This design was run with a modified .lib file in place of the original IHP SG13G2 PDK's. Gate delays, capacitances and power were changed (see the excerpt below), so these are not the results of the original IHP SG13G2. The PDK's .lef, .gds and wire RC files are unchanged.

### config.mk
export PLATFORM = ihp-sg13g2
export DESIGN_NAME = systolic_skew_feeder
export DESIGN_NICKNAME = d
export VERILOG_FILES = /design/src/rtl/systolic_skew_feeder.sv
export SDC_FILE = /design/constraint.sdc
export NUM_CORES = 1
export LEC_CHECK = 0
export ABC_AREA = 1
export BUFFER_PORTS_ARGS = -buffer_cell sg13g2_buf_2
export CORE_MARGIN = 20
export CORE_UTILIZATION = 45
export CTS_CLUSTER_SIZE = 7
export DETAILED_ROUTE_END_ITERATION = 16
export LIB_FILES = /design/modified/sg13g2_stdcell_typ_1p20V_25C.lib
export PLACE_DENSITY = 0.71
export SKIP_CTS_REPAIR_TIMING = 1
export SLEW_MARGIN = 40
export SYNTH_ARGS = -nofsm -noshare
export SYNTH_HDL_FRONTEND = slang
export SYNTH_SLANG_ARGS = --single-unit
### constraint.sdc
create_clock -name clk -period 1.24 [get_ports clk]
set_clock_uncertainty 0.05 [all_clocks]
set_input_delay 0.062 -clock clk [delete_from_list [all_inputs] [get_ports clk]]
set_output_delay 0.062 -clock clk [all_outputs]
set_load 0.05 [all_outputs]
### src/rtl/systolic_skew_feeder.sv
// Skewing feeder for an N x N systolic MAC array: lane i is delayed by i extra
// cycles and carries per-lane cal_en / cal_done strobes aligned with its data.

module skew_lane #(
   parameter int W     = 16,
   parameter int DEPTH = 1
) (
   input  logic         clk,
   input  logic         rst_n,
   input  logic [W-1:0] in_data,
   input  logic         in_en,
   input  logic         in_done,
   output logic [W-1:0] out_data,
   output logic         out_en,
   output logic         out_done
);

   logic [DEPTH-1:0][W-1:0] data_pipe;
   logic [DEPTH-1:0]        vld_pipe;
   logic [DEPTH-1:0]        done_pipe;

   always_ff @(posedge clk or negedge rst_n) begin
      if (!rst_n) begin
         data_pipe <= '0;
         vld_pipe  <= '0;
         done_pipe <= '0;
      end else begin
         data_pipe[0] <= in_data;
         vld_pipe[0]  <= in_en;
         done_pipe[0] <= in_done;
         for (int s = 1; s < DEPTH; s++) begin
            data_pipe[s] <= data_pipe[s-1];
            vld_pipe[s]  <= vld_pipe[s-1];
            done_pipe[s] <= done_pipe[s-1];
         end
      end
   end

   assign out_data = vld_pipe[DEPTH-1] ? data_pipe[DEPTH-1] : '0;
   assign out_en   = vld_pipe[DEPTH-1];
   assign out_done = done_pipe[DEPTH-1];

endmodule

module systolic_skew_feeder #(
   parameter int N      = 4,
   parameter int IN_LEN = 8,
   parameter int MAX_K  = 16
) (
   input  logic                  clk,
   input  logic                  sys_rst_n,
   input  logic                  s_valid,
   output logic                  s_ready,
   input  logic                  s_last,
   input  logic [N*IN_LEN-1:0]   s_west,
   input  logic [N*IN_LEN-1:0]   s_north,
   output logic [N*IN_LEN-1:0]   west_out,
   output logic [N*IN_LEN-1:0]   north_out,
   output logic [N-1:0]          lane_cal_en,
   output logic [N-1:0]          lane_cal_done,
   output logic                  busy,
   output logic                  frame_done,
   output logic                  len_err
);

   localparam int KW = $clog2(MAX_K + 1);
   localparam int DW = $clog2(N + 2);

   typedef enum logic [1:0] {IDLE, FEED, DRAIN} state_t;

   state_t        state, state_nx;
   logic [KW-1:0] k, k_nx, k_step;
   logic [DW-1:0] drain_cnt, drain_nx;
   logic          len_err_nx;
   logic          rst_seen;
   logic          accept;
   logic          inject_done;

   assign accept = s_valid & s_ready;
   assign k_step = (state == IDLE) ? KW'(1) : k + KW'(1);

   always_ff @(posedge clk or negedge sys_rst_n) begin
      if (!sys_rst_n) begin
         state     <= IDLE;
         k         <= '0;
         drain_cnt <= '0;
         len_err   <= 1'b0;
         rst_seen  <= 1'b0;
      end else begin
         state     <= state_nx;
         k         <= k_nx;
         drain_cnt <= drain_nx;
         len_err   <= len_err_nx;
         rst_seen  <= 1'b1;
      end
   end

   always_comb begin
      state_nx   = state;
      k_nx       = k;
      drain_nx   = drain_cnt;
      len_err_nx = 1'b0;
      case (state)
         IDLE, FEED: begin
            if (accept) begin
               k_nx = k_step;
               if (s_last || (k_step == KW'(MAX_K))) begin
                  state_nx   = DRAIN;
                  drain_nx   = DW'(N + 1);
                  len_err_nx = !s_last;
               end else begin
                  state_nx = FEED;
               end
            end
         end
         DRAIN: begin
            drain_nx = drain_cnt - DW'(1);
            if (drain_cnt <= DW'(1)) begin
               state_nx = IDLE;
               drain_nx = '0;
               k_nx     = '0;
            end
         end
         default: state_nx = IDLE;
      endcase
   end

   // The done marker rides stage 0 in the first DRAIN cycle, right behind the last beat.
   always_comb begin
      s_ready     = rst_seen && (state != DRAIN);
      busy        = (state != IDLE);
      inject_done = (state == DRAIN) && (drain_cnt == DW'(N + 1));
   end

   for (genvar i = 0; i < N; i++) begin : g_lane
      logic [2*IN_LEN-1:0] lane_in, lane_out;

      assign lane_in = accept ? {s_north[i*IN_LEN +: IN_LEN], s_west[i*IN_LEN +: IN_LEN]} : '0;

      skew_lane #(.W(2*IN_LEN), .DEPTH(i+1)) u_lane (
         .clk      (clk),
         .rst_n    (sys_rst_n),
         .in_data  (lane_in),
         .in_en    (accept),
         .in_done  (inject_done),
         .out_data (lane_out),
         .out_en   (lane_cal_en[i]),
         .out_done (lane_cal_done[i])
      );

      assign west_out[i*IN_LEN +: IN_LEN]  = lane_out[IN_LEN-1:0];
      assign north_out[i*IN_LEN +: IN_LEN] = lane_out[2*IN_LEN-1:IN_LEN];
   end

   assign frame_done = lane_cal_done[N-1];

endmodule

### ihp-sg13g2_excerpts/config.mk
# Some lines of ihp-sg13g2/config.mk
# The design's config.mk overrides what is set with ?=.
export DONT_USE_CELLS += \
sg13g2_lgcp_1 \
sg13g2_sighold \
sg13g2_slgcp_1 \
sg13g2_dfrbp_2
export IO_PLACER_V ?= Metal2
export IO_PLACER_H ?= Metal3
export MIN_ROUTING_LAYER    ?= Metal2
export MAX_ROUTING_LAYER    ?= Metal5
### ihp-sg13g2_excerpts/tech.lef
# Some lines of ihp-sg13g2/lef/sg13g2_tech.lef
LAYER Metal1
  TYPE ROUTING ;
  DIRECTION HORIZONTAL ;
  PITCH 0.42 ;
  WIDTH 0.16 ;
END Metal1
LAYER Metal2
  TYPE ROUTING ;
  DIRECTION VERTICAL ;
  PITCH 0.48 ;
  WIDTH 0.20 ;
END Metal2
LAYER Metal3
  TYPE ROUTING ;
  DIRECTION HORIZONTAL ;
  PITCH 0.42 ;
  WIDTH 0.20 ;
END Metal3
LAYER Metal4
  TYPE ROUTING ;
  DIRECTION VERTICAL ;
  PITCH 0.48 ;
  WIDTH 0.20 ;
END Metal4
LAYER Metal5
  TYPE ROUTING ;
  DIRECTION HORIZONTAL ;
  PITCH 0.42 ;
  WIDTH 0.20 ;
END Metal5
# Some lines of ihp-sg13g2/lef/sg13g2_stdcell.lef
SITE CoreSite
  CLASS CORE ;
  SIZE 0.48 BY 3.78 ;
END CoreSite
### ihp-sg13g2_excerpts/setRC.tcl
# Some lines of ihp-sg13g2/setRC.tcl
# kohm/um and pF/um, for estimates until the routed wires are extracted.
set_layer_rc -layer Metal2 -resistance 2.53519E-03 -capacitance 1.69121E-04
set_layer_rc -layer Metal3 -resistance 1.54329E-03 -capacitance 1.82832E-04
set_layer_rc -layer Metal4 -resistance 6.31424E-04 -capacitance 1.66454E-04
set_layer_rc -layer Metal5 -resistance 6.84051E-04 -capacitance 8.57431E-05
set_wire_rc -signal -resistance 2.07259E-03 -capacitance 1.73072E-04
set_wire_rc -clock -resistance 2.48603E-03 -capacitance 1.44812E-04
### ihp-sg13g2_excerpts/modified/cells.lib
/* Modified .lib (not the original IHP SG13G2 values) */
/* Excerpt of the modified library that the flow read. Cells: for some kinds of gate, the type with
   the most total area after synthesis of the first run. It also covers part of the worst setup path
   after layout of the first run. Some of that path's arcs have their delay table, with only the
   index points near the path's slews and loads. The other tables are samples, cut to their first
   index points. Other cells, attributes and tables are omitted. */
/* /design/modified/sg13g2_stdcell_typ_1p20V_25C.lib (modified) */
library (sg13g2_stdcell_typ_1p20V_25C) {
  delay_model : table_lookup;
  capacitive_load_unit (1,pf);
  leakage_power_unit : "1pW";
  time_unit : "1ns";
  voltage_unit : "1V";
  nom_voltage : 1.2;
  power_lut_template (POWER_7x7ds1) {
    variable_1 : input_transition_time;
    variable_2 : total_output_net_capacitance;
  }
  lu_table_template (TIMING_DELAY_7x7ds1) {
    variable_1 : input_net_transition;
    variable_2 : total_output_net_capacitance;
  }
  power_lut_template (passive_POWER_7x1ds1) {
    variable_1 : input_transition_time;
  }
  cell (sg13g2_a21oi_1) {
    area : 9.072;
    cell_leakage_power : 266.731;
    pin (Y) {
      direction : "output";
      function : "!((A1*A2)+B1)";
      max_capacitance : 0.3;
      timing () {
        related_pin : "A1";
        timing_sense : negative_unate;
        timing_type : combinational;
        cell_rise (TIMING_DELAY_7x7ds1) {
          index_1 ("0.0186, 0.0966");
          index_2 ("0.001, 0.0234");
          values ( \
            "0.0516012, 0.196573", \
            "0.0799126, 0.232278" \
          );
        }
      }
    }
    pin (A1) {
      direction : "input";
      capacitance : 0.00298378;
    }
    pin (A2) {
      direction : "input";
      capacitance : 0.003019;
    }
    pin (B1) {
      direction : "input";
      capacitance : 0.00284951;
    }
  }
  cell (sg13g2_and2_1) {
    area : 9.072;
    cell_leakage_power : 203.663;
    pin (X) {
      direction : "output";
      function : "(A*B)";
      max_capacitance : 0.3;
      timing () {
        related_pin : "A";
        timing_sense : positive_unate;
        timing_type : combinational;
        cell_rise (TIMING_DELAY_7x7ds1) {
          index_1 ("0.0186, 0.0966");
          index_2 ("0.001, 0.0234");
          values ( \
            "0.0775681, 0.158046", \
            "0.11523, 0.196847" \
          );
        }
      }
    }
    pin (A) {
      direction : "input";
      capacitance : 0.00261884;
    }
    pin (B) {
      direction : "input";
      capacitance : 0.0026122;
    }
  }
  cell (sg13g2_buf_1) {
    area : 7.2576;
    pin (X) {
      direction : "output";
      function : "A";
      max_capacitance : 0.3;
      timing () {
        related_pin : "A";
        timing_sense : positive_unate;
        timing_type : combinational;
        cell_rise (TIMING_DELAY_7x7ds1) {
          index_1 ("0.0186, 0.0966, 0.174");
          index_2 ("0.001, 0.0234");
          values ( \
            "0.0452278, 0.104937", \
            "0.0755066, 0.135797", \
            "0.0944471, 0.155409" \
          );
        }
      }
    }
    pin (A) {
      direction : "input";
      capacitance : 0.00255763;
    }
  }
  cell (sg13g2_buf_8) {
    area : 23.5872;
    cell_leakage_power : 1025.18;
    pin (X) {
      direction : "output";
      function : "A";
      max_capacitance : 2.4;
    }
    pin (A) {
      direction : "input";
      capacitance : 0.00967933;
    }
  }
  cell (sg13g2_dfrbpq_1) {
    area : 48.9888;
    cell_leakage_power : 663.671;
    pin (Q) {
      direction : "output";
      function : "IQ";
      max_capacitance : 0.3;
    }
    pin (CLK) {
      direction : "input";
      capacitance : 0.0025758;
      internal_power () {
        rise_power (passive_POWER_7x1ds1) {
          index_1 ("0.0186, 0.0966");
          values ( \
            "0.013919, 0.0134322" \
          );
        }
      }
    }
    pin (D) {
      direction : "input";
      capacitance : 0.00132025;
    }
    pin (RESET_B) {
      direction : "input";
      capacitance : 0.00473059;
    }
    ff (IQ,IQN) {
      clear : "RESET_B'";
      clocked_on : "CLK";
      next_state : "D";
    }
  }
  cell (sg13g2_dfrbpq_2) {
    area : 50.8032;
    pin (Q) {
      direction : "output";
      function : "IQ";
      max_capacitance : 0.6;
      timing () {
        related_pin : "CLK";
        timing_sense : non_unate;
        timing_type : rising_edge;
        cell_rise (TIMING_DELAY_7x7ds1) {
          index_1 ("0.0186, 0.0966, 0.174");
          index_2 ("0.001, 0.0468");
          values ( \
            "0.147382, 0.210536", \
            "0.180425, 0.243571", \
            "0.203029, 0.266161" \
          );
        }
      }
    }
    pin (CLK) {
      direction : "input";
      capacitance : 0.00258453;
    }
    pin (D) {
      direction : "input";
      capacitance : 0.00132365;
    }
    pin (RESET_B) {
      direction : "input";
      capacitance : 0.00477157;
    }
    ff (IQ,IQN) {
      clear : "RESET_B'";
      clocked_on : "CLK";
      next_state : "D";
    }
  }
  cell (sg13g2_inv_1) {
    area : 5.4432;
    cell_leakage_power : 139.237;
    pin (Y) {
      direction : "output";
      function : "!(A)";
      max_capacitance : 0.3;
      internal_power () {
        related_pin : "A";
        rise_power (POWER_7x7ds1) {
          index_1 ("0.0186, 0.0966, 0.174");
          index_2 ("0.001, 0.0234");
          values ( \
            "0.00156392, 0.00201111", \
            "0.00156346, 0.00176218", \
            "0.00175244, 0.0017048" \
          );
        }
      }
    }
    pin (A) {
      direction : "input";
      capacitance : 0.00275275;
    }
  }
  cell (sg13g2_inv_2) {
    area : 7.2576;
    pin (Y) {
      direction : "output";
      function : "!(A)";
      max_capacitance : 0.6;
      timing () {
        related_pin : "A";
        timing_sense : negative_unate;
        timing_type : combinational;
        cell_rise (TIMING_DELAY_7x7ds1) {
          index_1 ("0.0966, 0.174");
          index_2 ("0.001, 0.0468");
          values ( \
            "0.0504952, 0.190074", \
            "0.0619898, 0.240157" \
          );
        }
      }
    }
    pin (A) {
      direction : "input";
      capacitance : 0.00544788;
    }
  }
  cell (sg13g2_mux2_2) {
    area : 19.9584;
    cell_leakage_power : 392.801;
    pin (X) {
      direction : "output";
      function : "(!S*A0)+(S*A1)";
      max_capacitance : 0.6;
      timing () {
        related_pin : "A0";
        timing_sense : positive_unate;
        timing_type : combinational;
        cell_rise (TIMING_DELAY_7x7ds1) {
          index_1 ("0.0186, 0.0966");
          index_2 ("0.001, 0.0468");
          values ( \
            "0.0855108, 0.159374", \
            "0.121305, 0.195593" \
          );
        }
      }
    }
    pin (A0) {
      direction : "input";
      capacitance : 0.0026612;
    }
    pin (A1) {
      direction : "input";
      capacitance : 0.00276026;
    }
    pin (S) {
      direction : "input";
      capacitance : 0.00484049;
    }
  }
  cell (sg13g2_nand2_1) {
    area : 7.2576;
    cell_leakage_power : 161.679;
    pin (Y) {
      direction : "output";
      function : "!(A*B)";
      max_capacitance : 0.3;
      timing () {
        related_pin : "A";
        timing_sense : negative_unate;
        timing_type : combinational;
        cell_fall (TIMING_DELAY_7x7ds1) {
          index_1 ("0.0186, 0.0966");
          index_2 ("0.001, 0.0234, 0.039");
          values ( \
            "0.0298478, 0.122901, 0.186004", \
            "0.0524019, 0.163943, 0.227875" \
          );
        }
      }
      internal_power () {
        related_pin : "B";
        rise_power (POWER_7x7ds1) {
          index_1 ("0.0186, 0.0966");
          index_2 ("0.001, 0.0234, 0.039");
          values ( \
            "0.00157288, 0.00169185, 0.00167195", \
            "0.00144987, 0.00158208, 0.00158627" \
          );
        }
      }
    }
    pin (A) {
      direction : "input";
      capacitance : 0.00323224;
    }
    pin (B) {
      direction : "input";
      capacitance : 0.00333549;
    }
  }
  cell (sg13g2_nor2_1) {
    area : 7.2576;
    cell_leakage_power : 221.406;
    pin (Y) {
      direction : "output";
      function : "!(A+B)";
      max_capacitance : 0.3;
      timing () {
        related_pin : "A";
        timing_sense : negative_unate;
        timing_type : combinational;
        cell_rise (TIMING_DELAY_7x7ds1) {
          index_1 ("0.0186, 0.0966");
          index_2 ("0.001, 0.0234");
          values ( \
            "0.0562102, 0.231709", \
            "0.0879182, 0.273414" \
          );
        }
      }
    }
    pin (A) {
      direction : "input";
      capacitance : 0.00364882;
    }
    pin (B) {
      direction : "input";
      capacitance : 0.00350287;
    }
  }
  cell (sg13g2_o21ai_1) {
    area : 9.072;
    cell_leakage_power : 317.866;
    pin (Y) {
      direction : "output";
      function : "!((A1+A2)*B1)";
      max_capacitance : 0.3;
      timing () {
        related_pin : "A1";
        timing_sense : negative_unate;
        timing_type : combinational;
        cell_rise (TIMING_DELAY_7x7ds1) {
          index_1 ("0.0186, 0.0966");
          index_2 ("0.001, 0.0234, 0.039");
          values ( \
            "0.090236, 0.301896, 0.446828", \
            "0.12872, 0.345643, 0.490957" \
          );
        }
      }
    }
    pin (A1) {
      direction : "input";
      capacitance : 0.00374242;
    }
    pin (A2) {
      direction : "input";
      capacitance : 0.00370807;
    }
    pin (B1) {
      direction : "input";
      capacitance : 0.00356269;
    }
  }
  cell (sg13g2_tiehi) {
    area : 7.2576;
    cell_leakage_power : 87.6798;
    pin (L_HI) {
      direction : "output";
      function : "1";
    }
  }
  cell (sg13g2_xnor2_1) {
    area : 14.5152;
    cell_leakage_power : 414.854;
    pin (Y) {
      direction : "output";
      function : "!(A^B)";
      max_capacitance : 0.3;
      timing () {
        related_pin : "A";
        timing_sense : non_unate;
        timing_type : combinational;
        cell_rise (TIMING_DELAY_7x7ds1) {
          index_1 ("0.0186, 0.0966");
          index_2 ("0.001, 0.0234");
          values ( \
            "0.0598357, 0.205057", \
            "0.0901316, 0.240441" \
          );
        }
      }
    }
    pin (A) {
      direction : "input";
      capacitance : 0.0062964;
    }
    pin (B) {
      direction : "input";
      capacitance : 0.00569891;
    }
  }
}
The following results are with the modified .lib, not the original.
### The excerpt's cells in the synthesized netlist of the first run

Cells by type
* dfrbpq_1: count 180, area of all instances 8818.0 µm²
* nand2_1: count 147, area of all instances 1066.9 µm²
* inv_1: count 135, area of all instances 734.8 µm²
* buf_8: count 5, area of all instances 117.9 µm²
* buf_1: count 12, area of all instances 87.1 µm²
* a21oi_1: count 5, area of all instances 45.4 µm²
* mux2_2: count 2, area of all instances 39.9 µm²
* nor2_1: count 4, area of all instances 29.0 µm²
* o21ai_1: count 3, area of all instances 27.2 µm²
* inv_2: count 2, area of all instances 14.5 µm²
* xnor2_1: count 1, area of all instances 14.5 µm²
* and2_1: count 1, area of all instances 9.1 µm²
* tiehi: count 1, area of all instances 7.3 µm²
* other types (11): count 22, area of all instances 228.6 µm²
* all cells: count 520, area of all instances 11240.2 µm²

### Slew, load and delay along the final worst setup path of the first run

With extracted wires. A load is pins plus wire; the timer also models wire resistance, so a delay can differ from the table's value at that load.

* kind: reg2reg
* clock arrival at the launching flip-flop: 0.3436 ns

Arcs
* dfrbpq_2: arc CLK -> Q, edges rise -> rise, input wire delay 0.0000 ns, slew at the input 0.0221 ns, fanout 3, output load 0.0330 pF, arc delay 0.1927 ns
* inv_8: arc A -> Y, edges rise -> fall, input wire delay 0.0004 ns, slew at the input 0.0683 ns, fanout 7, output load 0.0316 pF, arc delay 0.0570 ns
* nand2_2: arc A -> Y, edges fall -> rise, input wire delay 0.0002 ns, slew at the input 0.0383 ns, fanout 8, output load 0.0375 pF, arc delay 0.0816 ns
* nand3_1: arc C -> Y, edges rise -> fall, input wire delay 0.0004 ns, slew at the input 0.0889 ns, fanout 2, output load 0.0111 pF, arc delay 0.1422 ns
* inv_2: arc A -> Y, edges fall -> rise, input wire delay 0.0002 ns, slew at the input 0.1127 ns, fanout 5, output load 0.0290 pF, arc delay 0.1429 ns
* buf_8: arc A -> X, edges rise -> rise, input wire delay 0.0005 ns, slew at the input 0.1232 ns, fanout 8, output load 0.0504 pF, arc delay 0.1107 ns
* buf_1: arc A -> X, edges rise -> rise, input wire delay 0.0004 ns, slew at the input 0.0372 ns, fanout 4, output load 0.0177 pF, arc delay 0.0971 ns
* nand2_1: arc A -> Y, edges rise -> fall, input wire delay 0.0001 ns, slew at the input 0.0726 ns, fanout 1, output load 0.0098 pF, arc delay 0.0871 ns
* inv_1: arc A -> Y, edges fall -> rise, input wire delay 0.0002 ns, slew at the input 0.0725 ns, fanout 1, output load 0.0091 pF, arc delay 0.0946 ns

* arrival: 1.3520 ns
* required time: 1.4162 ns
* path slack: 0.0642 ns

The following results are with the modified .lib, not the original.
==> results of run 1 <==
-- cells in the final DEF (no fill, tap or decap), drive strengths merged --
cell type,instances
buf,248
dfrbpq,180
inv,150
nand2,149
dlygate4sd3,67
nand3,6
a21oi,5
nor2,4
nand2b,4
o21ai,3
nor3,2
mux2,2
and2,1
nor4,1
nand4,1
a21o,1
nand3b,1
xnor2,1
xor2,1
tiehi,1
-- logic make-up (layout without fill, tap and decap cells) --
kind of cell	after synthesis	after routing	synth area share
DFF	180	180	0.785
and+or+nand+nor	169	169	0.113
buffers and inverters	157	465	0.0881
AOI/OAI and AO/OA	9	9	0.00759
xor gates and xnor gates	2	2	0.00258
muxes	2	2	0.00355
other	1	1	0.000646
-- sequential cells by signal, indices dropped and copies added, names as in the netlist --
| name | flops |
|---|---|
| state | 2 |
| drain_cnt | 3 |
| len_err | 1 |
| g_lane.u_lane.done_pipe | 4 |
| k | 5 |
| rst_seen | 1 |
| g_lane.u_lane.data_pipe | 160 |
| g_lane.u_lane.vld_pipe | 4 |
-- worst paths after layout --
path | startpoint | cells past startpoint | end | slack [ps]
max in group asynchronous | sys_rst_n | 4 | g_lane[1].u_lane.data_pipe[10] | 460
min reg2reg | g_lane[3].u_lane.data_pipe[39] | 0 | g_lane[3].u_lane.data_pipe[55] | 100
min in group asynchronous | sys_rst_n | 2 | g_lane[0].u_lane.data_pipe[5] | 270
min | g_lane[3].u_lane.data_pipe[39] | 0 | g_lane[3].u_lane.data_pipe[55] | 100
max reg2reg | state[0] | 8 | g_lane[0].u_lane.data_pipe[12] | 60
max | state[0] | 8 | g_lane[0].u_lane.data_pipe[12] | 60
-- layout make-up --
cell class	count	area [sq um]
clock buffers	49	1500
clock inverters	12	65.3
fillers	1125	8930
inverters	138	767
multi-input cells	182	1420
flip-flops and latches	180	8820
tie cells	1	7.26
repair buffers	266	2880
-- worst register-to-register path: stages, from the launching register on --
cell and delay, ps:
dfrbpq_2 190, inv_8 60, nand2_2 80, nand3_1 140, inv_2 140, buf_8 110, buf_1 100, nand2_1 90
inv_1 90
-- where the power goes --
group / total [W] / switching [W] / internal [W]
Sequential: 0.0109 / 0.000156 / 0.0108
Clock: 0.00496 / 0.00179 / 0.00317
Combinational: 0.00107 / 0.000678 / 0.000390
-- layer usage --
| layer | track usage | part of all wire | vias up |
|---|---|---|---|
| Metal1 | - | - | 2235 |
| Metal3 | 0.0999 | 0.42 | 54 |
| Metal4 | 0 | 0.017 | 0 |
| Metal5 | 0 | 0 | - |
| Metal2 | 0.150 | 0.57 | 1759 |
-- stage by stage --
step	std cells	total power (W)
after floorplan	520	0.0116
after global placement	698	0.0119
after detailed placement	698	0.0119
after CTS	759	0.0169
after global routing	828	0.0174
final	828	0.0170
==> flow_summary_export.csv, run 1 <==
group,metric,value,unit
outcome,status,"complete, but fails checks",
outcome,violations,"max-fanout violations",
sta,max-slew-margin-rel,0.891,
setup_path,worst_path_max_delay_cell,"dfrbpq_2",
sta,setup_viol,0,
drt,drc,0,
finish,syn_to_final_growth,37.6,%
finish,finalCoreUtilization,0.634,
floorplan,tapCellCount,0,
setup_path,crit_path_max_fanout,8,
setup_path,crit_buf_inv,5,
clocking,clock_path_buffers,3,
drt,wire_per_inst,23.4,um
global_route,first_global_vias,3939,
synth,yosys.area.top_type,"dfrbpq_1",
synth,synthFlopType,"dfrbpq_1",
drt,routed_wl,19400,um
synth,ys_ff_latch,180,
setup_path,worst_ep_arrival_time,1350,ps
clocking,clk_pin_slew_worst_paths,20,ps
setup_path,crit_path_max_incr_delay,190,ps
global_route,grt_max_degree,17,
drt,routed_via_density,4.89,
synth,synthCells,520,
sta,period_share,0.948,
sta,fin_crit,1180,ps
pwr,power_density,1100,nW/um^2
finish,diodes,0,
drt,vias,4048,
floorplan,initial_utilization,0.461,
sta,whs,100,ps
finish,fin_nets,886,
synth,syn-cell-area,11200,sq um
placed_design,place_area,12800,sq um
placed_design,io_buffer_count,143,
global_route,grt_overflow,0,
global_route,grt_pass1_wl,26800,um
sta,hold_violations,0,
pwr,ir_drop,0.0101,V
floorplan,io_pins,144,
clocking,cts_tree,"done",
min_path,holdCritPathClass,"flip-flop to flip-flop",
finish,drive_gt1_frac,0.257,
floorplan,die_w,198,um
setup_path,critPathRequiredTime,1420,ps
synth,synthTopCellsByCount,"dfrbpq_1, nand2_1, inv_1, buf_1, nand3_1",
synth,synthesis.nets,588,
floorplan,num_rows,41,
drt,metal2Wirelength,11000,um
floorplan,die_area,39200,sq um
floorplan,dieHeight,198,um
drt,ant_nets,0,
floorplan,core_area,24400,sq um
flow_run,cap_violations,0,
clocking,clock-root-buffer,"buf_8",
global_route,grt_antenna_before_repair,0,
drt,first_iter_violations,160,
sta,fin_ws,64.2,ps
clocking,clock_sinks,180,
placed_design,dpl.hpwl,13100,um
synth,yosys-top-cells-area,"dfrbpq_1, nand2_1, inv_1, buf_8, buf_1",
clocking,numCtsBuffers,49,
sta,drv_fanout,1,
sta,slew_viol_final,0,
finish,final_area,15500,sq um
global_route,grt_usage,0.0610,
drt,first_pass_iters,4,
drt,wl_metal4,322,um
placed_design,routabilityCongestion,0.603,
setup_path,startpoint_type,"flip-flop",
sta,max_freq,851,MHz
pwr,p_leak,1040,nW
clocking,clk_latency,340,ps
setup_path,crit_family,"buffers and inverters",
synth,synth_top_area_share,0.785,
sta,tns,0,ps
setup_path,path_cells,"inv_8 -> nand2_2 -> nand3_1 -> inv_2 -> buf_8 -> buf_1 -> nand2_1 -> inv_1",
synth,synth.distinct_cells,24,
synth,yosysMostFrequentCell,"dfrbpq_1",
clocking,htreeDepth,5,
synth,yosys_warnings,1,
setup_path,end_kind,"flip-flop",
synth,syn_avg_cell_area,21.6,sq um
drt,metal3_length,8100,um
sta,worstMarginPinSlew,274,ps
setup_path,path_class,"flip-flop to flip-flop",
synth,synth_seq_area_share,0.785,
placed_design,pre_cts_ws,85.5,ps
No activity file was read; power rests on OpenSTA's default activity.
==> run 2: changes to the inputs <==
CORE_UTILIZATION = 43   (was 45)
clock period = 1 ns   (was 1.24 ns; I/O delays follow)
The following results are with the modified .lib, not the original.
==> flow_summary_export.csv, run 2 (synthesized netlist as in run 1, its figures left out) <==
group,metric,value,unit
setup_path,cp_common_cell,"buf_8",
finish,diodes,0,
finish,fin_nets,907,
sta,max_freq,947,MHz
sta,worstMarginPinSlew,211,ps
finish,finalCoreUtilization,0.675,
setup_path,r2r_start,"state[0]",
global_route,grt_overflow,0,
placed_design,routabilityCongestion,0.599,
sta,tns,-1420,ps
drt,routed_wl,21200,um
sta,setup_viol,45,
drt,first_pass_iters,4,
setup_path,critPathRequiredTime,900,ps
global_route,grt_antenna_before_repair,0,
setup_path,ff2ff_setup_slack,-50,ps
finish,syn_to_final_growth,53.7,%
global_route,first_global_vias,3904,
setup_path,reg2reg_depth,10,
setup_path,crit_path_max_incr_delay,180,ps
clocking,clock_sinks,180,
floorplan,die_w,202,um
outcome,status,"complete, but fails checks",
finish,reg.largest.list,"g_lane.u_lane.data_pipe: 160 flops, k: 5 flops",
clocking,clk_pin_slew_worst_paths,30,ps
min_path,hold_end,"g_lane[3].u_lane.data_pipe[59]",
clocking,clock-root-buffer,"buf_8",
clocking,clk_latency,340,ps
placed_design,dpl.hpwl,13300,um
setup_path,crit_family,"buffers and inverters",
setup_path,worst_ep_arrival_time,960,ps
min_path,hold_depth,0,
floorplan,die_area,40700,sq um
setup_path,crit_buf_inv,4,
finish,layout_commonest_cell,"dfrbpq_1",
sta,rsz0062_at_grt,"true",
sta,drv_fanout,1,
sta,hold_violations,0,
floorplan,initial_utilization,0.439,
drt,first_iter_violations,148,
finish,instances_no_fill,849,
sta,period_share,1.06,
drt,vias,4196,
finish,final_cell_mix,"dfrbpq_1, buf_8, buf_2, nand2_1, inv_2",
global_route,grt_max_degree,17,
sta,max-slew-margin-rel,0.916,
setup_path,path_class,"flip-flop to output pin",
pwr,p_leak,1100,nW
floorplan,io_pins,144,
floorplan,num_rows,42,
outcome,violations,"max-fanout violations, negative setup slack",
clocking,cts_tree,"done",
pwr,ir_drop,0.0116,V
placed_design,io_buffer_count,143,
setup_path,startpoint_type,"flip-flop",
pwr,power_density,1250,nW/um^2
floorplan,tapCellCount,0,
sta,fin_ws,-55.9,ps
clocking,htreeDepth,5,
setup_path,crit_path_max_fanout,4,
drt,wire_per_inst,25.0,um
drt,drc,0,
setup_path,path_cells,"inv_8 -> nand2_2 -> buf_8 -> buf_8 -> and2_1 -> buf_8",
setup_path,worstReg2RegEnd,"g_lane[1].u_lane.data_pipe[11]",
drt,routed_via_density,4.94,
drt,ant_nets,0,
sta,fin_crit,1060,ps
flow_run,cap_violations,0,
setup_path,worst_path_max_delay_cell,"dfrbpq_2",
min_path,hold_start,"g_lane[3].u_lane.data_pipe[43]",
setup_path,end_kind,"output pin",
clocking,clock_path_buffers,3,
finish,drive_gt1_frac,0.457,
placed_design,placed_cells,706,
finish,top_register,"g_lane.u_lane.data_pipe",
min_path,holdCritPathClass,"flip-flop to flip-flop",
floorplan,dieHeight,202,um
sta,slew_viol_final,0,
floorplan,core_area,25600,sq um
finish,largest_register_ffs,160,
global_route,grt_usage,0.0578,
clocking,numCtsBuffers,49,
global_route,grt_pass1_wl,26700,um
-- run 2: worst max path at each step --
| stage | start | endpoint | slack, ps | depth (start not counted) |
|---|---|---|---|---|
| 6_report | state[0] | s_ready | -60 | 6 |
| 4_1_cts | state[0] | s_ready | -200 | 6 |
| 3_3_place_gp | state[0] | g_lane[1].u_lane.data_pipe[1] | 20 | 8 |
| 2_1_floorplan | state[0] | k[1] | 10 | 5 |
| 3_5_place_dp | state[0] | g_lane[1].u_lane.data_pipe[8] | -50 | 8 |
| 5_1_grt | state[0] | g_lane[1].u_lane.data_pipe[11] | -120 | 10 |
-- run 2: through the flow --
step	hold slack [ps]	worst slack, ps	cell area [sq um]	total power, W
after floorplan	62.6	11.5	11200	0.0144
after global placement	111	19.3	12900	0.0148
after detailed placement	111	-46.6	12900	0.0149
after CTS	-223	-199	14500	0.0211
after global routing	115	-117	17300	0.0222
final	115	-55.9	17300	0.0216
-- run 2: report_power, final --
group          internal, W  switching, W
Combinational     0.000810       0.00102
Sequential          0.0134      0.000185
Clock              0.00392       0.00225
-- run 2: layer usage --
| metal | GRT usage | wire [um] | vias up |
|---|---|---|---|
| Metal5 | 0 | 19 | - |
| Metal3 | 0.0944 | 8170 | 78 |
| Metal4 | 0 | 584 | 2 |
| Metal1 | - | - | 2273 |
| Metal2 | 0.142 | 12500 | 1843 |
-- run 2: final cells by class --
type,count,area (sq um)
clock buffer,49,1500
fill,1033,8320
multi-input combinational,182,1660
sequential,180,8830
clock inverter,12,65.3
inverter,138,936
timing repair buffer,287,4280
tie,1,7.26
